<file path="config.mk">
export PLATFORM = asap7
export DESIGN_NAME = fetch_redirect_ctrl_flat
export DESIGN_NICKNAME = d
export VERILOG_FILES = /design/src/rtl/fetch_redirect_ctrl_if.sv /design/src/rtl/fetch_redirect_ctrl.sv /design/src/flat_wrapper.sv
export SDC_FILE = /design/constraint.sdc
export NUM_CORES = 1
export LEC_CHECK = 0
export BUFFER_PORTS_ARGS = -buffer_cell BUFx2_ASAP7_75t_R
export CAP_MARGIN = 20
export CORE_MARGIN = 2
export CORE_UTILIZATION = 55
export CORNER = TC
export DETAILED_ROUTE_END_ITERATION = 12
export PLACE_DENSITY = 0.86
export REMOVE_ABC_BUFFERS = 1
export SYNTH_ARGS = -nofsm -noshare
export SYNTH_HDL_FRONTEND = slang
export SYNTH_SLANG_ARGS = --single-unit
</file>
<file path="constraint.sdc">
# times in ps, capacitances in fF
create_clock -name clock -period 760 [get_ports clock]
set_clock_uncertainty 10 [all_clocks]
set_input_delay 38 -clock clock [delete_from_list [all_inputs] [get_ports clock]]
set_output_delay 38 -clock clock [all_outputs]
set_load 2 [all_outputs]
</file>
<file path="src/rtl/fetch_redirect_ctrl_if.sv">
// Request handshake from execute, fetch-side PC inputs and the redirect controls
// driven back into fetch, bundled for fetch_redirect_ctrl.
interface fetch_redirect_ctrl_if;
    logic        redirect_valid;
    logic        redirect_ready;
    logic [2:0]  redirect_kind;
    logic [8:0]  redirect_offset;
    logic [5:0]  redirect_target;
    logic [19:0] fetch_pc;
    logic [19:0] fetch_prev_pc;
    logic [2:0]  pcjumpenable;
    logic [8:0]  pcchange;
    logic [5:0]  pclocation;
    logic        flush;
    logic        link_valid;
    logic [19:0] link_addr;
    logic        busy;
    logic        err;

    modport master (
        output redirect_valid, redirect_kind, redirect_offset, redirect_target,
               fetch_pc, fetch_prev_pc,
        input  redirect_ready, pcjumpenable, pcchange, pclocation, flush,
               link_valid, link_addr, busy, err
    );

    modport slave (
        input  redirect_valid, redirect_kind, redirect_offset, redirect_target,
               fetch_pc, fetch_prev_pc,
        output redirect_ready, pcjumpenable, pcchange, pclocation, flush,
               link_valid, link_addr, busy, err
    );
endinterface

</file>
<file path="src/rtl/fetch_redirect_ctrl.sv">
// Owns fetch's redirect controls: drives a branch/jump until fetch_pc reaches the
// target, then flushes fetch and reports link addresses. One request can be queued.
module fetch_redirect_ctrl #(
    parameter int FLUSH_CYCLES = 2,
    parameter int TIMEOUT      = 15
) (
    input logic                  clock,
    input logic                  reset,
    fetch_redirect_ctrl_if.slave rif
);
    // state    | meaning
    // IDLE     | nothing outstanding, always ready
    // REDIRECT | driving kind/offset/target until fetch_pc matches or timeout
    // FLUSH    | flush held FLUSH_CYCLES cycles, then promote pending or idle
    typedef enum logic [1:0] {
        ST_IDLE     = 2'd0,
        ST_REDIRECT = 2'd1,
        ST_FLUSH    = 2'd2
    } state_t;

    localparam logic [2:0] FL_LOAD  = 3'(FLUSH_CYCLES - 1);
    localparam logic [7:0] TMO_LOAD = 8'(TIMEOUT - 1);

    state_t      state, state_nxt;
    logic [2:0]  cur_kind, cur_kind_nxt;
    logic [19:0] cur_target, cur_target_nxt;
    logic [19:0] cur_base, cur_base_nxt;
    logic        pend_full, pend_full_nxt;
    logic [2:0]  pend_kind, pend_kind_nxt;
    logic [8:0]  pend_offset, pend_offset_nxt;
    logic [5:0]  pend_target, pend_target_nxt;
    logic [19:0] pend_base, pend_base_nxt;
    logic [7:0]  tmo_cnt, tmo_cnt_nxt;
    logic [2:0]  fl_cnt, fl_cnt_nxt;

    logic [2:0]  pcjumpenable_q, pcjumpenable_nxt;
    logic [8:0]  pcchange_q, pcchange_nxt;
    logic [5:0]  pclocation_q, pclocation_nxt;
    logic        flush_q, flush_nxt;
    logic        link_valid_q, link_valid_nxt;
    logic [19:0] link_addr_q, link_addr_nxt;
    logic        busy_q, busy_nxt;
    logic        err_q, err_nxt;

    logic        ready;
    logic        accept;
    logic        req_legal;
    logic        load_en;
    logic [2:0]  ld_kind;
    logic [8:0]  ld_offset;
    logic [5:0]  ld_target;
    logic [19:0] ld_base;

    function automatic logic kind_legal(input logic [2:0] k);
        return (k >= 3'd1) && (k <= 3'd4);
    endfunction

    function automatic logic kind_rel(input logic [2:0] k);
        return (k == 3'd1) || (k == 3'd4);
    endfunction

    function automatic logic kind_link(input logic [2:0] k);
        return (k == 3'd3) || (k == 3'd4);
    endfunction

    assign ready     = (state == ST_IDLE) || !pend_full;
    assign accept    = rif.redirect_valid && ready;
    assign req_legal = kind_legal(rif.redirect_kind);

    assign rif.redirect_ready = ready;
    assign rif.pcjumpenable   = pcjumpenable_q;
    assign rif.pcchange       = pcchange_q;
    assign rif.pclocation     = pclocation_q;
    assign rif.flush          = flush_q;
    assign rif.link_valid     = link_valid_q;
    assign rif.link_addr      = link_addr_q;
    assign rif.busy           = busy_q;
    assign rif.err            = err_q;

    always_comb begin
        state_nxt        = state;
        cur_kind_nxt     = cur_kind;
        cur_target_nxt   = cur_target;
        cur_base_nxt     = cur_base;
        pend_full_nxt    = pend_full;
        pend_kind_nxt    = pend_kind;
        pend_offset_nxt  = pend_offset;
        pend_target_nxt  = pend_target;
        pend_base_nxt    = pend_base;
        tmo_cnt_nxt      = tmo_cnt;
        fl_cnt_nxt       = fl_cnt;
        pcjumpenable_nxt = pcjumpenable_q;
        pcchange_nxt     = pcchange_q;
        pclocation_nxt   = pclocation_q;
        flush_nxt        = flush_q;
        link_valid_nxt   = 1'b0;
        link_addr_nxt    = link_addr_q;
        err_nxt          = 1'b0;
        load_en          = 1'b0;
        ld_kind          = rif.redirect_kind;
        ld_offset        = rif.redirect_offset;
        ld_target        = rif.redirect_target;
        ld_base          = rif.fetch_prev_pc;

        unique case (state)
            ST_IDLE: begin
                if (accept) begin
                    if (req_legal) load_en = 1'b1;
                    else           err_nxt = 1'b1;
                end
            end
            ST_REDIRECT: begin
                if (accept) begin
                    if (req_legal) begin
                        pend_full_nxt   = 1'b1;
                        pend_kind_nxt   = rif.redirect_kind;
                        pend_offset_nxt = rif.redirect_offset;
                        pend_target_nxt = rif.redirect_target;
                        pend_base_nxt   = rif.fetch_prev_pc;
                    end else begin
                        err_nxt = 1'b1;
                    end
                end
                // A match on the terminal-count cycle counts as completion, not timeout.
                if (rif.fetch_pc == cur_target) begin
                    state_nxt        = ST_FLUSH;
                    pcjumpenable_nxt = 3'd0;
                    flush_nxt        = 1'b1;
                    fl_cnt_nxt       = FL_LOAD;
                    if (kind_link(cur_kind)) begin
                        link_valid_nxt = 1'b1;
                        link_addr_nxt  = cur_base + 20'd1;
                    end
                end else if (tmo_cnt == 8'd0) begin
                    state_nxt        = ST_FLUSH;
                    pcjumpenable_nxt = 3'd0;
                    flush_nxt        = 1'b1;
                    fl_cnt_nxt       = FL_LOAD;
                    err_nxt          = 1'b1;
                end else begin
                    tmo_cnt_nxt = tmo_cnt - 8'd1;
                end
            end
            ST_FLUSH: begin
                if (accept && !req_legal) err_nxt = 1'b1;
                if (fl_cnt != 3'd0) begin
                    fl_cnt_nxt = fl_cnt - 3'd1;
                    if (accept && req_legal) begin
                        pend_full_nxt   = 1'b1;
                        pend_kind_nxt   = rif.redirect_kind;
                        pend_offset_nxt = rif.redirect_offset;
                        pend_target_nxt = rif.redirect_target;
                        pend_base_nxt   = rif.fetch_prev_pc;
                    end
                end else if (pend_full) begin
                    load_en       = 1'b1;
                    ld_kind       = pend_kind;
                    ld_offset     = pend_offset;
                    ld_target     = pend_target;
                    ld_base       = pend_base;
                    pend_full_nxt = 1'b0;
                end else if (accept && req_legal) begin
                    load_en = 1'b1;
                end else begin
                    state_nxt = ST_IDLE;
                    flush_nxt = 1'b0;
                end
            end
            default: state_nxt = ST_IDLE;
        endcase

        if (load_en) begin
            state_nxt        = ST_REDIRECT;
            cur_kind_nxt     = ld_kind;
            cur_base_nxt     = ld_base;
            cur_target_nxt   = kind_rel(ld_kind) ? (ld_base + {11'd0, ld_offset} - 20'd1)
                                                 : {14'd0, ld_target};
            pcjumpenable_nxt = ld_kind;
            pcchange_nxt     = ld_offset;
            pclocation_nxt   = cur_target_nxt[5:0];
            tmo_cnt_nxt      = TMO_LOAD;
            flush_nxt        = 1'b0;
        end

        busy_nxt = (state_nxt != ST_IDLE);
    end

    always_ff @(posedge clock) begin
        if (reset) begin
            state          <= ST_IDLE;
            cur_kind       <= 3'd0;
            cur_target     <= 20'd0;
            cur_base       <= 20'd0;
            pend_full      <= 1'b0;
            pend_kind      <= 3'd0;
            pend_offset    <= 9'd0;
            pend_target    <= 6'd0;
            pend_base      <= 20'd0;
            tmo_cnt        <= 8'd0;
            fl_cnt         <= 3'd0;
            pcjumpenable_q <= 3'd0;
            pcchange_q     <= 9'd0;
            pclocation_q   <= 6'd0;
            flush_q        <= 1'b0;
            link_valid_q   <= 1'b0;
            link_addr_q    <= 20'd0;
            busy_q         <= 1'b0;
            err_q          <= 1'b0;
        end else begin
            state          <= state_nxt;
            cur_kind       <= cur_kind_nxt;
            cur_target     <= cur_target_nxt;
            cur_base       <= cur_base_nxt;
            pend_full      <= pend_full_nxt;
            pend_kind      <= pend_kind_nxt;
            pend_offset    <= pend_offset_nxt;
            pend_target    <= pend_target_nxt;
            pend_base      <= pend_base_nxt;
            tmo_cnt        <= tmo_cnt_nxt;
            fl_cnt         <= fl_cnt_nxt;
            pcjumpenable_q <= pcjumpenable_nxt;
            pcchange_q     <= pcchange_nxt;
            pclocation_q   <= pclocation_nxt;
            flush_q        <= flush_nxt;
            link_valid_q   <= link_valid_nxt;
            link_addr_q    <= link_addr_nxt;
            busy_q         <= busy_nxt;
            err_q          <= err_nxt;
        end
    end
endmodule

</file>
<file path="src/flat_wrapper.sv">
// flat-port wrapper written by rule: the top's interface ports become plain ports
module fetch_redirect_ctrl_flat 
#(
    parameter int FLUSH_CYCLES = 2,
    parameter int TIMEOUT      = 15
)
  (clock, reset, rif_redirect_valid, rif_redirect_kind, rif_redirect_offset, rif_redirect_target, rif_fetch_pc, rif_fetch_prev_pc, rif_redirect_ready, rif_pcjumpenable, rif_pcchange, rif_pclocation, rif_flush, rif_link_valid, rif_link_addr, rif_busy, rif_err);
  fetch_redirect_ctrl_if rif_i ();
  input logic clock;
  input logic reset;
  input wire logic [$bits(rif_i.redirect_valid)-1:0] rif_redirect_valid;
  input wire logic [$bits(rif_i.redirect_kind)-1:0] rif_redirect_kind;
  input wire logic [$bits(rif_i.redirect_offset)-1:0] rif_redirect_offset;
  input wire logic [$bits(rif_i.redirect_target)-1:0] rif_redirect_target;
  input wire logic [$bits(rif_i.fetch_pc)-1:0] rif_fetch_pc;
  input wire logic [$bits(rif_i.fetch_prev_pc)-1:0] rif_fetch_prev_pc;
  output wire logic [$bits(rif_i.redirect_ready)-1:0] rif_redirect_ready;
  output wire logic [$bits(rif_i.pcjumpenable)-1:0] rif_pcjumpenable;
  output wire logic [$bits(rif_i.pcchange)-1:0] rif_pcchange;
  output wire logic [$bits(rif_i.pclocation)-1:0] rif_pclocation;
  output wire logic [$bits(rif_i.flush)-1:0] rif_flush;
  output wire logic [$bits(rif_i.link_valid)-1:0] rif_link_valid;
  output wire logic [$bits(rif_i.link_addr)-1:0] rif_link_addr;
  output wire logic [$bits(rif_i.busy)-1:0] rif_busy;
  output wire logic [$bits(rif_i.err)-1:0] rif_err;
  assign rif_i.redirect_valid = rif_redirect_valid;
  assign rif_i.redirect_kind = rif_redirect_kind;
  assign rif_i.redirect_offset = rif_redirect_offset;
  assign rif_i.redirect_target = rif_redirect_target;
  assign rif_i.fetch_pc = rif_fetch_pc;
  assign rif_i.fetch_prev_pc = rif_fetch_prev_pc;
  assign rif_redirect_ready = rif_i.redirect_ready;
  assign rif_pcjumpenable = rif_i.pcjumpenable;
  assign rif_pcchange = rif_i.pcchange;
  assign rif_pclocation = rif_i.pclocation;
  assign rif_flush = rif_i.flush;
  assign rif_link_valid = rif_i.link_valid;
  assign rif_link_addr = rif_i.link_addr;
  assign rif_busy = rif_i.busy;
  assign rif_err = rif_i.err;
  fetch_redirect_ctrl #(.FLUSH_CYCLES(FLUSH_CYCLES), .TIMEOUT(TIMEOUT)) u_core (.clock(clock), .reset(reset), .rif(rif_i));
endmodule
</file>
<file path="asap7_excerpts/config.mk">
# From asap7/config.mk (excerpt)
# The design's config.mk overrides what is set with ?=.
export DONT_USE_CELLS          = *x1p*_ASAP7* *xp*_ASAP7*
export DONT_USE_CELLS          += SDF* ICG*
export MIN_ROUTING_LAYER       ?= M2
export MIN_CLK_ROUTING_LAYER   ?= M4
export MAX_ROUTING_LAYER       ?= M7
</file>
<file path="asap7_excerpts/tech.lef">
# From asap7/lef/asap7_tech_1x_201209.lef (excerpt)
LAYER M2
  TYPE ROUTING ;
  DIRECTION HORIZONTAL ;
  WIDTH 0.018 ;
  PITCH 0.045 0.036 ;
END M2
LAYER M3
  TYPE ROUTING ;
  DIRECTION VERTICAL ;
  PITCH 0.036 ;
  WIDTH 0.018 ;
END M3
LAYER M4
  TYPE ROUTING ;
  DIRECTION HORIZONTAL ;
  PITCH 0.048 ;
  WIDTH 0.024 ;
END M4
LAYER M5
  TYPE ROUTING ;
  DIRECTION VERTICAL ;
  PITCH 0.048 ;
  WIDTH 0.024 ;
END M5
LAYER M6
  TYPE ROUTING ;
  DIRECTION HORIZONTAL ;
  PITCH 0.064 ;
  WIDTH 0.032 ;
END M6
LAYER M7
  TYPE ROUTING ;
  DIRECTION VERTICAL ;
  PITCH 0.064 ;
  WIDTH 0.032 ;
  TYPE ROUTING ;
  DIRECTION VERTICAL ;
END M7
# From asap7/lef/asap7sc7p5t_28_R_1x_220121a.lef (excerpt)
SITE asap7sc7p5t
  CLASS CORE ;
  SIZE 0.054 BY 0.270 ;
END asap7sc7p5t
</file>
<file path="asap7_excerpts/setRC.tcl">
# From asap7/setRC.tcl (excerpt)
# Resistance in kohm and capacitance in fF, per um of wire. Final timing uses extracted values instead.
set_layer_rc -layer M2 -resistance 4.62311E-02 -capacitance 1.84542E-01
set_layer_rc -layer M3 -resistance 3.63251E-02 -capacitance 1.53955E-01
set_layer_rc -layer M4 -resistance 2.03083E-02 -capacitance 1.89434E-01
set_layer_rc -layer M5 -resistance 1.93005E-02 -capacitance 1.71593E-01
set_layer_rc -layer M6 -resistance 1.18619E-02 -capacitance 1.76146E-01
set_layer_rc -layer M7 -resistance 1.25311E-02 -capacitance 1.47030E-01
set_wire_rc -signal -resistance 3.23151E-02 -capacitance 1.73323E-01
set_wire_rc -clock -resistance 5.13971E-02 -capacitance 1.44549E-01
</file>
<file path="asap7_excerpts/cells.lib">
/* Parts of the Liberty data used for synthesis and timing (excerpt, values as in the source).
   Cells: for some kinds of gate, the type with the most instances after synthesis of run 1. Some
   cells of the worst setup path after synthesis of run 1 are included. Delay tables are given for
   some arcs of that path. The other tables are samples, cut to their first index points. All files
   have the units and conditions of the first. Other cells, attributes and tables are omitted. */
/* asap7/lib/NLDM/asap7sc7p5t_AO_RVT_TT_nldm_211120.lib.gz */
library (asap7sc7p5t_AO_RVT_TT_nldm_211120) {
  delay_model : table_lookup;
  capacitive_load_unit (1,ff);
  leakage_power_unit : "1pW";
  time_unit : "1ps";
  voltage_unit : "1V";
  nom_temperature : 25;
  nom_voltage : 0.7;
  operating_conditions (PVT_0P7V_25C) {
    process : 1;
    temperature : 25;
    voltage : 0.7;
  }
  power_lut_template (power_template_7x7_x1) {
    variable_1 : input_transition_time;
    variable_2 : total_output_net_capacitance;
  }
  cell (AO21x1_ASAP7_75t_R) {
    area : 0.08748;
    leakage_power () {
      value : 121.333;
    }
    pin (Y) {
      direction : output;
      function : "(A1 * A2) + (B)";
      max_capacitance : 46.08;
      internal_power () {
        related_pin : "B";
        when : "(!A1 * !A2)";
        rise_power (power_template_7x7_x1) {
          index_1 ("5, 10, 20");
          index_2 ("0.72, 1.44");
          values ( \
            "0.101072, 0.105126", \
            "0.096912, 0.100737", \
            "0.092836, 0.0960597" \
          );
        }
      }
    }
    pin (A1) {
      direction : input;
      capacitance : 0.556025;
      rise_capacitance : 0.556025;
      fall_capacitance : 0.547479;
    }
    pin (A2) {
      direction : input;
      capacitance : 0.57002;
      rise_capacitance : 0.57002;
      fall_capacitance : 0.56961;
    }
    pin (B) {
      direction : input;
      capacitance : 0.570737;
      rise_capacitance : 0.56451;
      fall_capacitance : 0.570737;
    }
  }
}
/* asap7/lib/NLDM/asap7sc7p5t_INVBUF_RVT_TT_nldm_220122.lib.gz */
library (asap7sc7p5t_INVBUF_RVT_TT_nldm_211120) {
  lu_table_template (delay_template_7x7_x1) {
    variable_1 : input_net_transition;
    variable_2 : total_output_net_capacitance;
  }
  cell (INVx1_ASAP7_75t_R) {
    area : 0.04374;
    pin (Y) {
      direction : output;
      function : "!A";
      max_capacitance : 46.08;
      timing () {
        related_pin : "A";
        timing_sense : negative_unate;
        timing_type : combinational;
        cell_fall (delay_template_7x7_x1) {
          index_1 ("5, 10, 20, 40, 80, 160, 320");
          index_2 ("0.72, 1.44, 2.88, 5.76, 11.52, 23.04, 46.08");
          values ( \
            "6.00518, 8.39622, 13.0781, 22.4237, 41.1426, 78.379, 153.031", \
            "7.71302, 10.1596, 14.8368, 24.1492, 42.761, 80.0613, 154.617", \
            "10.1061, 13.3743, 18.4017, 27.697, 46.399, 83.5346, 158.105", \
            "13.269, 17.8226, 24.5832, 35.049, 53.655, 90.7296, 165.181", \
            "17.3575, 23.7179, 33.1966, 47.1425, 68.0362, 105.158, 179.514", \
            "22.5185, 31.2389, 44.3655, 63.7283, 92.1292, 134.491, 208.906", \
            "28.6074, 40.4989, 58.5851, 85.3283, 124.678, 182.428, 267.697" \
          );
        }
      }
    }
    pin (A) {
      direction : input;
      capacitance : 0.619928;
      rise_capacitance : 0.619928;
      fall_capacitance : 0.619647;
    }
  }
}
/* asap7/lib/NLDM/asap7sc7p5t_OA_RVT_TT_nldm_211120.lib.gz */
library (asap7sc7p5t_OA_RVT_TT_nldm_211120) {
  lu_table_template (delay_template_7x7_x1) {
    variable_1 : input_net_transition;
    variable_2 : total_output_net_capacitance;
  }
  cell (OA21x2_ASAP7_75t_R) {
    area : 0.10206;
    pin (Y) {
      direction : output;
      function : "(A1 * B) + (A2 * B)";
      max_capacitance : 92.16;
      timing () {
        related_pin : "A2";
        timing_sense : positive_unate;
        timing_type : combinational;
        cell_fall (delay_template_7x7_x1) {
          index_1 ("5, 10, 20, 40, 80, 160, 320");
          index_2 ("1.44, 2.88, 5.76, 11.52, 23.04, 46.08, 92.16");
          values ( \
            "23.7496, 27.2029, 32.9431, 43.0255, 62.0723, 99.6304, 174.522", \
            "25.1128, 28.5773, 34.3032, 44.415, 63.4473, 101.005, 175.893", \
            "28.2634, 31.7266, 37.4671, 47.5623, 66.6215, 104.268, 179.098", \
            "34.282, 37.7652, 43.53, 53.5663, 72.6427, 110.264, 185.039", \
            "42.9291, 46.6267, 52.5942, 62.9456, 82.053, 119.585, 194.456", \
            "55.0393, 59.0121, 65.3016, 75.7632, 95.0174, 132.842, 207.39", \
            "71.4792, 75.9554, 82.7653, 93.5677, 112.82, 150.28, 225.441" \
          );
        }
      }
    }
    pin (A1) {
      direction : input;
      capacitance : 0.554684;
      rise_capacitance : 0.547145;
      fall_capacitance : 0.554684;
    }
    pin (A2) {
      direction : input;
      capacitance : 0.584891;
      rise_capacitance : 0.583924;
      fall_capacitance : 0.584891;
    }
    pin (B) {
      direction : input;
      capacitance : 0.572654;
      rise_capacitance : 0.572654;
      fall_capacitance : 0.565111;
    }
  }
}
/* asap7/lib/NLDM/asap7sc7p5t_SEQ_RVT_TT_nldm_220123.lib */
library (asap7sc7p5t_SEQ_RVT_TT_nldm_220123) {
  power_lut_template (passive_power_template_7x1) {
    variable_1 : input_transition_time;
  }
  cell (DFFHQNx1_ASAP7_75t_R) {
    area : 0.2916;
    leakage_power () {
      value : 229.737;
    }
    pin (QN) {
      direction : output;
      function : "IQN";
      max_capacitance : 46.08;
    }
    pin (CLK) {
      direction : input;
      capacitance : 0.474736;
      rise_capacitance : 0.474467;
      fall_capacitance : 0.474736;
      internal_power () {
        when : "(!D * !QN)";
        fall_power (passive_power_template_7x1) {
          index_1 ("5, 10");
          values ( \
            "0.573837, 0.570405" \
          );
        }
      }
    }
    pin (D) {
      direction : input;
      capacitance : 0.558822;
      rise_capacitance : 0.558822;
      fall_capacitance : 0.555706;
    }
    ff (IQN,IQNN) {
      clocked_on : "CLK";
      next_state : "!D";
    }
  }
}
/* asap7/lib/NLDM/asap7sc7p5t_SIMPLE_RVT_TT_nldm_211120.lib.gz */
library (asap7sc7p5t_SIMPLE_RVT_TT_nldm_211120) {
  lu_table_template (delay_template_7x7_x1) {
    variable_1 : input_net_transition;
    variable_2 : total_output_net_capacitance;
  }
  cell (AND4x1_ASAP7_75t_R) {
    area : 0.10206;
    pin (Y) {
      direction : output;
      function : "(A * B * C * D)";
      max_capacitance : 46.08;
      timing () {
        related_pin : "D";
        timing_sense : positive_unate;
        timing_type : combinational;
        cell_rise (delay_template_7x7_x1) {
          index_1 ("5, 10, 20, 40, 80, 160, 320");
          index_2 ("0.72, 1.44, 2.88, 5.76, 11.52, 23.04, 46.08");
          values ( \
            "29.5886, 33.749, 40.7354, 53.0173, 76.1411, 121.677, 212.504", \
            "30.4969, 34.6569, 41.6379, 53.9234, 77.0467, 122.586, 213.414", \
            "32.0554, 36.2086, 43.1849, 55.4628, 78.6047, 124.145, 214.974", \
            "34.6562, 38.8643, 45.865, 58.1706, 81.3226, 126.866, 217.701", \
            "38.5655, 42.8539, 50.0161, 62.5208, 85.8363, 131.424, 222.226", \
            "44.3207, 48.7929, 56.1568, 68.806, 92.2608, 138.17, 229.015", \
            "52.2976, 57.1565, 64.9363, 77.9742, 101.703, 147.589, 238.849" \
          );
        }
      }
    }
    pin (A) {
      direction : input;
      capacitance : 0.59462;
      rise_capacitance : 0.593463;
      fall_capacitance : 0.59462;
    }
    pin (B) {
      direction : input;
      capacitance : 0.552521;
      rise_capacitance : 0.552521;
      fall_capacitance : 0.541169;
    }
    pin (C) {
      direction : input;
      capacitance : 0.549304;
      rise_capacitance : 0.549304;
      fall_capacitance : 0.53609;
    }
    pin (D) {
      direction : input;
      capacitance : 0.567779;
      rise_capacitance : 0.567779;
      fall_capacitance : 0.554802;
    }
  }
  cell (NAND2x1_ASAP7_75t_R) {
    area : 0.08748;
    leakage_power () {
      value : 91.2355;
    }
    pin (Y) {
      direction : output;
      function : "(!A) + (!B)";
      max_capacitance : 46.08;
    }
    pin (A) {
      direction : input;
      capacitance : 0.990183;
      rise_capacitance : 0.990183;
      fall_capacitance : 0.953971;
    }
    pin (B) {
      direction : input;
      capacitance : 0.990331;
      rise_capacitance : 0.988843;
      fall_capacitance : 0.990331;
    }
  }
}
</file>
# Word level (Yosys, flattened, before mapping)
# Cells that the tools add are included.
[word_totals] in_bits=61 wordCells=150 output_inout_bits=43 ff_bits=137
[op_classes] n_mux=76 n_bitwise=3 n_addsub=5 order_cmp=2 reduce_logical=26 n_eq_ne=18
[ops] operator="20-bit 2-to-1 mux" n=8
[ops] operator="9-bit 2-to-1 mux" n=7
[ops] operator="3-bit 2-to-1 mux" n=14
[ops] operator="6-bit 2-to-1 mux" n=7
[ops] operator="20-bit case mux with 2 select lines" n=1
[ops] operator="20-bit by 1-bit adder with 20-bit output, second input constant" n=1
[ops] operator="20-bit by 9-bit adder with 20-bit output" n=1
[ops] operator="20-bit equality test" n=1
[ops] operator="1-bit 2-to-1 mux" n=20
[ops] operator="20-bit by 1-bit subtractor with 20-bit output, second input constant" n=1
[ops] operator="9-bit case mux with 2 select lines" n=1
[ops] operator="4-bit 2-to-1 mux" n=4
[ops] operator="2-bit 2-to-1 mux" n=6
[ops] operator="2-bit by 1-bit inequality test with 1-bit output, second input constant" n=6
[ops] operator="3-bit case mux with 2 select lines" n=2
[ops] operator="6-bit case mux with 2 select lines" n=1
[ops] operator="3-bit AND reduction" n=4
[ops] operator="5-bit AND reduction" n=2
[ops] operator="8-bit logical NOT" n=1
[ops] operator="8-bit by 1-bit subtractor with 8-bit output, second input constant" n=1
[ops] operator="3-bit equality test, second input constant" n=2
[ops] operator="2-bit inequality test, second input constant" n=3
[ops] operator="1-bit case mux with 2 select lines" n=3
[ops] operator="2-bit case mux with 3 select lines" n=1
[ops] operator="other kinds (21)" n=32

# Longest topological paths before layout
# Gate-level depths: netlist of run 1.
[depth] word_depth=10 depth_mapped=19 depth_no_buf=16

# Worst setup path after synthesis of run 1
# Ideal clock, no wire load.
[synth_path] kind="register -> register" from="register u_core.fl_cnt[0]" to="register u_core.cur_target[17]" stages_incl_launch_ff=19 synth_period_minus_slack_ps=621.0 setup_time_ps=21.4 arrival_time_ps=589.7 required_ps=728.6 setup_slack_ps=139.0 n_path_buf=2 path_cell_list="DFFHQNx1 > AND3x1 > AND4x1 > BUFx3 > BUFx3 > AND2x2 > AO21x1 > XNOR2x2 > AND2x2 > FAx1 > INVx1 > OR3x1 > OA21x2 > AO22x1 > AND3x1 > AO21x1 > AO32x1 > OR4x1 > NAND3x1"
[synth_via] elab_chain_len=6 word_cells_on_any_way=15 cone_classes="2 x add/sub; 2 x eq/ne; 9 x mux; 2 x reduce/logical"
[synth_rtl] element="from (decl)" line_no="fetch_redirect_ctrl.sv:34" rtl="logic [2:0] fl_cnt, fl_cnt_nxt;"
[synth_rtl] element="from (signal assigned)" line_no="fetch_redirect_ctrl.sv:220" rtl="fl_cnt <= fl_cnt_nxt;"
[synth_rtl] element="3-bit nonzero test (*)" line_no="fetch_redirect_ctrl.sv:146" rtl="if (fl_cnt != 3'd0) begin"
[synth_rtl] element="20-bit 2-to-1 mux, or another cell as far along" line_no="fetch_redirect_ctrl.sv:146"
[synth_rtl] element="20-bit 2-to-1 mux, or another cell as far along" line_no="fetch_redirect_ctrl.sv:105" rtl="unique case (state)"
[synth_rtl] element="20-bit by 9-bit adder with 20-bit output, or another cell as far along" line_no="fetch_redirect_ctrl.sv:176" rtl="cur_target_nxt = kind_rel(ld_kind) ? (ld_base + {11'd0, ld_offset} - 20'd1)"
[synth_rtl] element="20-bit by 1-bit subtractor with 20-bit output or 1-bit logical OR (tied branches)" line_no="fetch_redirect_ctrl.sv:176, fetch_redirect_ctrl.sv:59"
[synth_rtl] element="20-bit 2-to-1 mux" line_no="fetch_redirect_ctrl.sv:176"
[synth_rtl] element="to (signal assigned)" line_no="fetch_redirect_ctrl.sv:212" rtl="cur_target <= cur_target_nxt;"
[synth_rtl] element="to (decl)" line_no="fetch_redirect_ctrl.sv:26" rtl="logic [19:0] cur_target, cur_target_nxt;"
# Mark *: on every way between the ends. The rest lies on a longest branch, timed or not.
# A chain may end at the register's enable or synchronous reset.

# Worst setup path in the final report of run 1
[layout_path] from="register u_core.state[0]" to="register u_core.cur_target[17]"
[layout_via] elab_chain_len=8 word_cells_on_any_way=19 cone_classes="2 x add/sub; 3 x eq/ne; 9 x mux; 5 x reduce/logical"
[layout_rtl] element="from (decl)" line_no="fetch_redirect_ctrl.sv:24" rtl="state_t state, state_nxt;"
[layout_rtl] element="from (signal assigned)" line_no="fetch_redirect_ctrl.sv:210" rtl="state <= state_nxt;"
[layout_rtl] element="branches (longest 8 deep; another with 20-bit by 9-bit adder with 20-bit output)"
# Parallel ways; which one is timed is not known.

# Cells and area after synthesis of run 1, for the excerpt's cell types
[synth_cells_by_type] lib_cell="DFFHQNx1" n=131 total_area_um2=38.200
[synth_cells_by_type] lib_cell="AO21x1" n=86 total_area_um2=7.523
[synth_cells_by_type] lib_cell="NAND2x1" n=81 total_area_um2=7.086
[synth_cells_by_type] lib_cell="INVx1" n=80 total_area_um2=3.499
[synth_cells_by_type] lib_cell="OA21x2" n=43 total_area_um2=4.389
[synth_cells_by_type] lib_cell="AND4x1" n=5 total_area_um2=0.510
[synth_cells_by_type] lib_cell="other types (29)" n=506 total_area_um2=56.060
[synth_cells_by_type] lib_cell="total" n=932 total_area_um2=117.267

# Slew, load and delay along the worst setup path after synthesis of run 1
# Ideal clock, no wire load.
[synth_path_start] kind="register -> register" launch_clk_at_ps=0.0
[synth_path_arcs] lib_cell="DFFHQNx1" pins="CLK->QN" edges="rise->rise" input_slew_ps=0.0 fanout=6 load_cap_fF=4.82 cell_delay_ps=66.9
[synth_path_arcs] lib_cell="AND3x1" pins="B->Y" edges="rise->rise" input_slew_ps=53.1 fanout=7 load_cap_fF=3.55 cell_delay_ps=45.4
[synth_path_arcs] lib_cell="AND4x1" pins="D->Y" edges="rise->rise" input_slew_ps=37.2 fanout=1 load_cap_fF=0.63 cell_delay_ps=33.8
[synth_path_arcs] lib_cell="BUFx3" pins="A->Y" edges="rise->rise" input_slew_ps=14.4 fanout=9 load_cap_fF=6.38 cell_delay_ps=26.0
[synth_path_arcs] lib_cell="BUFx3" pins="A->Y" edges="rise->rise" input_slew_ps=22.8 fanout=10 load_cap_fF=8.32 cell_delay_ps=31.2
[synth_path_arcs] lib_cell="AND2x2" pins="B->Y" edges="rise->rise" input_slew_ps=28.5 fanout=1 load_cap_fF=0.56 cell_delay_ps=24.1
[synth_path_arcs] lib_cell="AO21x1" pins="B->Y" edges="rise->rise" input_slew_ps=8.6 fanout=5 load_cap_fF=3.43 cell_delay_ps=26.2
[synth_path_arcs] lib_cell="XNOR2x2" pins="A->Y" edges="rise->fall" input_slew_ps=34.4 fanout=2 load_cap_fF=1.36 cell_delay_ps=41.7
[synth_path_arcs] lib_cell="AND2x2" pins="B->Y" edges="fall->fall" input_slew_ps=11.9 fanout=1 load_cap_fF=1.49 cell_delay_ps=21.5
[synth_path_arcs] lib_cell="FAx1" pins="CI->CON" edges="fall->rise" input_slew_ps=10.2 fanout=1 load_cap_fF=0.62 cell_delay_ps=19.3
[synth_path_arcs] lib_cell="INVx1" pins="A->Y" edges="rise->fall" input_slew_ps=32.9 fanout=3 load_cap_fF=2.15 cell_delay_ps=19.3
[synth_path_arcs] lib_cell="OR3x1" pins="A->Y" edges="fall->fall" input_slew_ps=21.8 fanout=1 load_cap_fF=0.58 cell_delay_ps=29.5
[synth_path_arcs] lib_cell="OA21x2" pins="A2->Y" edges="fall->fall" input_slew_ps=11.5 fanout=3 load_cap_fF=1.22 cell_delay_ps=25.1
[synth_path_arcs] lib_cell="AO22x1" pins="A1->Y" edges="fall->fall" input_slew_ps=10.6 fanout=1 load_cap_fF=0.54 cell_delay_ps=25.9
[synth_path_arcs] lib_cell="AND3x1" pins="B->Y" edges="fall->fall" input_slew_ps=10.2 fanout=3 load_cap_fF=1.97 cell_delay_ps=20.9
[synth_path_arcs] lib_cell="AO21x1" pins="A2->Y" edges="fall->fall" input_slew_ps=16.4 fanout=5 load_cap_fF=4.25 cell_delay_ps=35.0
[synth_path_arcs] lib_cell="AO32x1" pins="A1->Y" edges="fall->fall" input_slew_ps=32.5 fanout=3 load_cap_fF=2.24 cell_delay_ps=39.9
[synth_path_arcs] lib_cell="OR4x1" pins="C->Y" edges="fall->fall" input_slew_ps=21.7 fanout=1 load_cap_fF=1.21 cell_delay_ps=42.1
[synth_path_arcs] lib_cell="NAND3x1" pins="B->Y" edges="fall->rise" input_slew_ps=17.5 fanout=1 load_cap_fF=0.56 cell_delay_ps=16.0
[synth_capture] arrival_time_ps=589.7 required_ps=728.6 setup_slack_ps=139.0

==> qor.yml, run 1 <==
comb_power_share: 0.237
max_stage_delay_ps: 111
multi_input_area_um2: 71.11
synthTopCellsByArea: "DFFHQNx1 33%, XNOR2x2 8.5%, AO21x1 6.4%"
start_util: 0.5641
ff2ff_setup_slack_ps: 124
io_buffer_count: 103
finalHoldViolCount: 0
internal_power_w: 0.0004572
whs_endpoint: "u_core.rif.err$_SDFF_PP0_"
grt_max_degree: 69
n_antenna_cell: 0
seqPwrFrac: 0.387
fmax_mhz: 1572
place_ws_ps: 131.9
synth_area_um2: 117.3
synth.distinct_cells: 35
drv_slew: 0
cts_tree: "done"
finalNonFillerCells: 1193
maxCapViolCount: 0
ant_nets: 0
grt_remaining_overflow: 0
cts_setup_buffers: 0
viasPerCell: 7.416
leakage_nw: 124.5
dieWidth_um: 18.60
yosysWarnings: 1
rsz0062_at_grt: "false"
ctsHtreeMaxLevel: 4
grt_pass1_vias: 7911
drcViolationCount: 0
final_net_count: 1138
drive_above_1_share: 0.4462
rows: 53
postRouteWirelength_um: 2554
critical_path.top_delay_family: "simple AND/OR/NAND/NOR gates"
final-seq-area_um2: 38.20
hold_path.startpoint: "rif_redirect_valid"
placed_cells: 1086
grt_pass1_wl_um: 3976
path_clk_slew_ps: 14
cp_cell_sequence: "INVx1, OR4x1, AO21x1, XNOR2x2, AND2x2, FAx1, INVx1, OR3x1, OA21x2, AO22x1, AND3x1, AO21x1, AO32x1, OR4x1, NAND3x1"
yosysTopAreaCellShare: 0.3257
cts-resized-gates: 0
place.gp.congestion: 0.6153
synth_top_cell_by_area: "DFFHQNx1"
vdd_drop_max_v: 0.001861
rr_startpoint: "u_core.state[0]$_SDFF_PP0_"
power_density_nw_per_um2: 4643
yosys_register_bits: 131
tightest_slew_ps: 253.7
wl_per_cell_um: 2.141
die_area_um2: 346.0
path_buf_inv: 2
root_buffer: "BUFx4"
swShare: 0.2727
utilization: 0.6515
clkLatencyLatePin_ps: 84
p_sw_w: 0.0001715
power_frac_clock: 0.377
numCtsBuffers: 17
core_area_um2: 207.9
fin_crit_ps: 636.2
holdWs_ps: 5.809
cts.sinks: 131
critPathArrivalTime_ps: 694
yosysSeqAreaShare: 0.3257
grt.total_usage: 0.08727
crit_slowest_cell: "DFFHQNx1"
dpl_cell_area_um2: 124.0
start_kind: "flip-flop"
n_fill_cell: 1061
setup_viol: 0
period_share: 0.8371
slew_headroom: 0.2070
die_h_um: 18.60
r2r-end: "u_core.cur_target[17]$_SDFFE_PP0P_"
worstPathMaxFanout: 22
worstPathRequired_ps: 818
hp-class: "in -> reg"
worst_setup_path_end_kind: "flip-flop"
hold_depth: 3
vias: 8847
dp.final_hpwl_um: 1842
syn_avg_cell_area_um2: 0.1258
worst_r2r_path_depth: 15
cts_max_path_buffers: 2
final_area_um2: 135.4
crit_type: "reg -> reg"
area_growth_pct: 15.48
setup_ws_ps: 123.8
status: "finished clean"
synth_cells: 932
drtIter0Drc: 214
drt_pass1_iterations: 4
io_pins: 104
-- tightest hold or removal path: cells and delay by family --
family	cells	cell delay, ps
AOI/OAI and AO/OA	2	57
buffers and inverters	1	16
-- layout by cell type, fill, tap and decap left out, types with 2 or more instances in the layout --
| master | count |
|---|---|
| AND4x1 | 5 |
| OR4x1 | 16 |
| OR3x1 | 29 |
| BUFx3 | 5 |
| BUFx2 | 182 |
| DFFHQNx1 | 131 |
| AOI211x1 | 3 |
| OR5x1 | 7 |
| BUFx10 | 21 |
| AND3x1 | 27 |
| NAND2x1 | 81 |
| MAJx2 | 2 |
| NOR2x1 | 48 |
| INVx5 | 2 |
| BUFx24 | 2 |
| OAI22x1 | 14 |
| OR2x2 | 12 |
| NOR3x1 | 4 |
| AND2x2 | 63 |
| INVx1 | 79 |
| OAI21x1 | 20 |
| AOI21x1 | 11 |
| AO22x1 | 3 |
| OA21x2 | 43 |
| AO21x1 | 85 |
| AND5x1 | 18 |
| OA211x2 | 63 |
| XNOR2x1 | 2 |
| XNOR2x2 | 62 |
| NAND3x1 | 7 |
| XOR2x2 | 17 |
| AO32x1 | 11 |
-- timing repair --
| item | 4_1_cts | 5_1_grt |
|---|---|---|
| endpoints found under the hold margin | 46 | 2 |
| endpoints found under the setup margin | 0 | 0 |
| hold buffers | 75 | 2 |
-- per-stage QoR --
stage	TNS (ps)	power (W)
2_1_floorplan	-28.93	0.0003647
3_3_place_gp	0	0.0003885
5_1_grt	0	0.0006426
3_5_place_dp	0	0.0003898
6_report	0	0.0006288
4_1_cts	0	0.0006282
-- area by class of cell --
cell class	count	area share
tap	106	0.02283
clock inverter	3	0.002046
timing repair buffer	186	0.1012
inverter	80	0.02595
clock buffer	27	0.04081
sequential	131	0.2821
multi-input combinational	660	0.5251
-- power by group through the flow --
stage | Clock (W) | Combinational (W) | Sequential, W
after floorplan | 0 | 0.000118 | 0.000247
after global placement | 0 | 0.000140 | 0.000249
after detailed placement | 0 | 0.000141 | 0.000249
after CTS | 0.000237 | 0.000148 | 0.000243
after global routing | 0.000244 | 0.000155 | 0.000243
final | 0.000237 | 0.000149 | 0.000243
-- cells in the mapped netlist (all sizes together) --
master / instances
AO32: 11
AND5: 18
OA22: 1
OAI22: 14
OR5: 7
NAND3: 7
NOR3: 4
XOR2: 17
OA31: 1
OR2: 12
FA: 1
XNOR2: 64
OA222: 1
OAI21: 20
OA33: 1
MAJ: 2
OA21: 43
OA211: 63
AND3: 27
NOR2: 48
BUF: 61
AO22: 3
DFFHQN: 131
INV: 80
OR4: 16
AOI211: 3
AO21: 86
OR3: 29
AND4: 5
AND2: 63
OA221: 1
AOI21: 11
NAND2: 81
-- layer usage --
metal | share of wire | global-route usage | wire length, um | vias up
M7 | 0 | 0 | 0 | -
M6 | 0 | 0 | 0 | 0
M5 | 0.034 | 0.02549 | 87 | 0
M4 | 0.11 | 0.02423 | 273 | 66
M3 | 0.47 | 0.1727 | 1206 | 542
M2 | 0.39 | 0.2024 | 987 | 4731
M1 | - | - | - | 3508
-- cell families after synthesis --
logic type      share of synthesized area
simple gates                       0.2521
compound gates                     0.2391
buf+inv                           0.06801
flops                              0.3257
xor+xnor                           0.1110
fa+ha+maj                        0.003979
-- flip-flops by register name, summed over array words and instances, names as in the netlist --
| register | count |
|---|---|
| u_core.rif.flush | 1 |
| u_core.pend_target | 6 |
| u_core.rif.pclocation | 5 |
| u_core.pend_offset | 9 |
| u_core.rif.busy | 1 |
| u_core.pend_base | 20 |
| u_core.cur_target | 15 |
| u_core.cur_base | 20 |
| u_core.rif.pcjumpenable | 3 |
| u_core.fl_cnt | 3 |
| u_core.rif.pcchange | 9 |
| u_core.tmo_cnt | 8 |
| u_core.state | 2 |
| u_core.rif.link_valid | 1 |
| u_core.rif.link_addr | 20 |
| u_core.cur_kind | 3 |
| u_core.pend_kind | 3 |
| u_core.pend_full | 1 |
| u_core.rif.err | 1 |
-- worst max-delay path by stage --
stage,startpoint,endpoint,slack [ps],cells past startpoint
detailed placement,u_core.state[0]$_SDFF_PP0_,u_core.cur_target[17]$_SDFFE_PP0P_,132,15
floorplan,u_core.fl_cnt[0]$_SDFFE_PP0P_,u_core.cur_target[17]$_SDFFE_PP0P_,-29,16
CTS,u_core.state[1]$_SDFF_PP0_,u_core.cur_target[17]$_SDFFE_PP0P_,128,16
global placement,u_core.fl_cnt[0]$_SDFFE_PP0P_,u_core.cur_target[17]$_SDFFE_PP0P_,143,16
finish,u_core.state[0]$_SDFF_PP0_,u_core.cur_target[17]$_SDFFE_PP0P_,124,15
global route,u_core.state[0]$_SDFF_PP0_,u_core.cur_target[17]$_SDFFE_PP0P_,103,15
(Power assumes the default switching activity.)
==> run 2: changes to the inputs <==
==> constraint.sdc (replaced) <==
# times in ps, capacitances in fF
create_clock -name clock -period 648 [get_ports clock]
set_clock_uncertainty 10 [all_clocks]
set_input_delay 32.4 -clock clock [delete_from_list [all_inputs] [get_ports clock]]
set_output_delay 32.4 -clock clock [all_outputs]
set_load 2 [all_outputs]
==> run 2 against run 1 <==
Effect of this change:
- sequential share of layout area down 0.13 points
- worst hold slack about the same
- flip-flop and latch count unchanged
- design area up 0.45%
- setup slack worse by 70 ps
==> qor.yml, run 2 (same netlist as run 1, synthesis figures left out) <==
status: "finished clean"
core_area_um2: 207.9
cts_tree: "done"
fmax_mhz: 1682
finalHoldViolCount: 0
io_pins: 104
final_net_count: 1147
r2r-end: "u_core.cur_target[17]$_SDFFE_PP0P_"
final-seq-area_um2: 38.20
worstPathMaxFanout: 15
comb_power_share: 0.244
fin_crit_ps: 594.7
cts_setup_buffers: 0
power_frac_clock: 0.369
holdWs_ps: 5.822
numCtsBuffers: 17
postRouteWirelength_um: 2616
grt_max_degree: 54
ant_nets: 0
grt_pass1_vias: 8100
worstPathRequired_ps: 707
vdd_drop_max_v: 0.002179
cts_max_path_buffers: 2
period_share: 0.9177
place.gp.congestion: 0.6027
dieWidth_um: 18.60
cts.sinks: 131
clkLatencyLatePin_ps: 86
seqPwrFrac: 0.387
rsz0062_at_grt: "false"
drcViolationCount: 0
area_growth_pct: 16.00
root_buffer: "BUFx4"
grt_pass1_wl_um: 4100
hp-class: "in -> reg"
drv_slew: 0
worst_setup_path_end_kind: "flip-flop"
p_sw_w: 0.0002096
mostFrequentLayoutCells: "183 x BUFx2, 131 x DFFHQNx1, 85 x AO21x1, 81 x NAND2x1, 79 x INVx1"
rr_startpoint: "u_core.fl_cnt[0]$_SDFFE_PP0P_"
multi_input_area_um2: 71.11
ctsHoldBuffers: 78
dp.final_hpwl_um: 1899
crit_type: "reg -> reg"
hold_depth: 4
n_antenna_cell: 0
critPathArrivalTime_ps: 653
leakage_nw: 125.5
ctsHtreeMaxLevel: 4
internal_power_w: 0.0005227
mostFrequentLayoutCell: "BUFx2"
swShare: 0.2862
die_area_um2: 346.0
drt_pass1_iterations: 4
whs_endpoint: "u_core.pend_target[5]$_SDFFE_PP0P_"
start_util: 0.5641
setup_ws_ps: 53.32
io_buffer_count: 103
slew_headroom: 0.4913
hold_path.startpoint: "rif_redirect_target[5]"
drive_above_1_share: 0.4517
viasPerCell: 7.485
path_clk_slew_ps: 15
finalSetupTns_ps: 0
worst_r2r_path_depth: 16
vias: 9012
die_h_um: 18.60
power_density_nw_per_um2: 5385
wl_per_cell_um: 2.173
maxCapViolCount: 0
setup_viol: 0
grt_remaining_overflow: 0
ff2ff_setup_slack_ps: 53
cts-resized-gates: 0
start_kind: "flip-flop"
drtIter0Drc: 205
tightest_slew_ps: 162.8
grt.total_usage: 0.09015
n_fill_cell: 1037
place_ws_ps: 57.81
rows: 53
[run 2: final cells by class]
type | instances | share of cell area
clock inverters | 8 | 0.005145
multi-input cells | 660 | 0.5227
inverters | 80 | 0.02583
repair buffers | 195 | 0.1063
clock buffers | 24 | 0.03644
flip-flops and latches | 131 | 0.2808
well taps | 106 | 0.02272
[run 2: worst max-delay path by stage]
stage                             startpoint                            endpoint  slack [ps]
2_1_floorplan  u_core.fl_cnt[0]$_SDFFE_PP0P_  u_core.cur_target[17]$_SDFFE_PP0P_        -141
3_3_place_gp   u_core.fl_cnt[0]$_SDFFE_PP0P_  u_core.cur_target[17]$_SDFFE_PP0P_          66
3_5_place_dp   u_core.fl_cnt[0]$_SDFFE_PP0P_  u_core.cur_target[17]$_SDFFE_PP0P_          58
4_1_cts        u_core.fl_cnt[0]$_SDFFE_PP0P_  u_core.cur_target[17]$_SDFFE_PP0P_          57
5_1_grt        u_core.fl_cnt[0]$_SDFFE_PP0P_  u_core.cur_target[17]$_SDFFE_PP0P_          38
6_report       u_core.fl_cnt[0]$_SDFFE_PP0P_  u_core.cur_target[17]$_SDFFE_PP0P_          53
[run 2: layer usage]
metal | routed length [um] | global-route usage | vias to the layer above
M7 | 0 | 0 | -
M6 | 0 | 0 | 0
M5 | 80 | 0.02225 | 0
M4 | 295 | 0.03020 | 89
M3 | 1244 | 0.1783 | 632
M2 | 994 | 0.2079 | 4765
M1 | - | - | 3526
[run 2: through the flow]
stage          instances  cell area [um^2]    util  power (W)
5_1_grt             1204             136.0  0.6544  0.0007482
3_3_place_gp        1093             124.6  0.5995  0.0004572
3_5_place_dp        1093             124.6  0.5995  0.0004592
2_1_floorplan        871             112.8       -  0.0004277
4_1_cts             1203             136.0  0.6541  0.0007310
6_report            1204             136.0  0.6544  0.0007325
[run 2: worst max-delay path, cell delays in order (launching register included)]
cell,delay [ps]
DFFHQNx1,75
AND3x1,37
BUFx3,31
AND5x1,44
AO21x1,29
XNOR2x2,42
AND2x2,22
FAx1,20
INVx1,21
OR3x1,31
OA21x2,26
AO22x1,27
AND3x1,22
AO21x1,37
AO32x1,42
OR4x1,43
NAND3x1,18
[run 2: power groups by stage]
stage,Sequential (W),Combinational (W),Clock (W)
after CTS,0.000284,0.000177,0.000270
after global placement,0.000291,0.000166,0
after global routing,0.000284,0.000186,0.000278
after floorplan,0.000290,0.000138,0
final,0.000284,0.000179,0.000270
after detailed placement,0.000291,0.000168,0
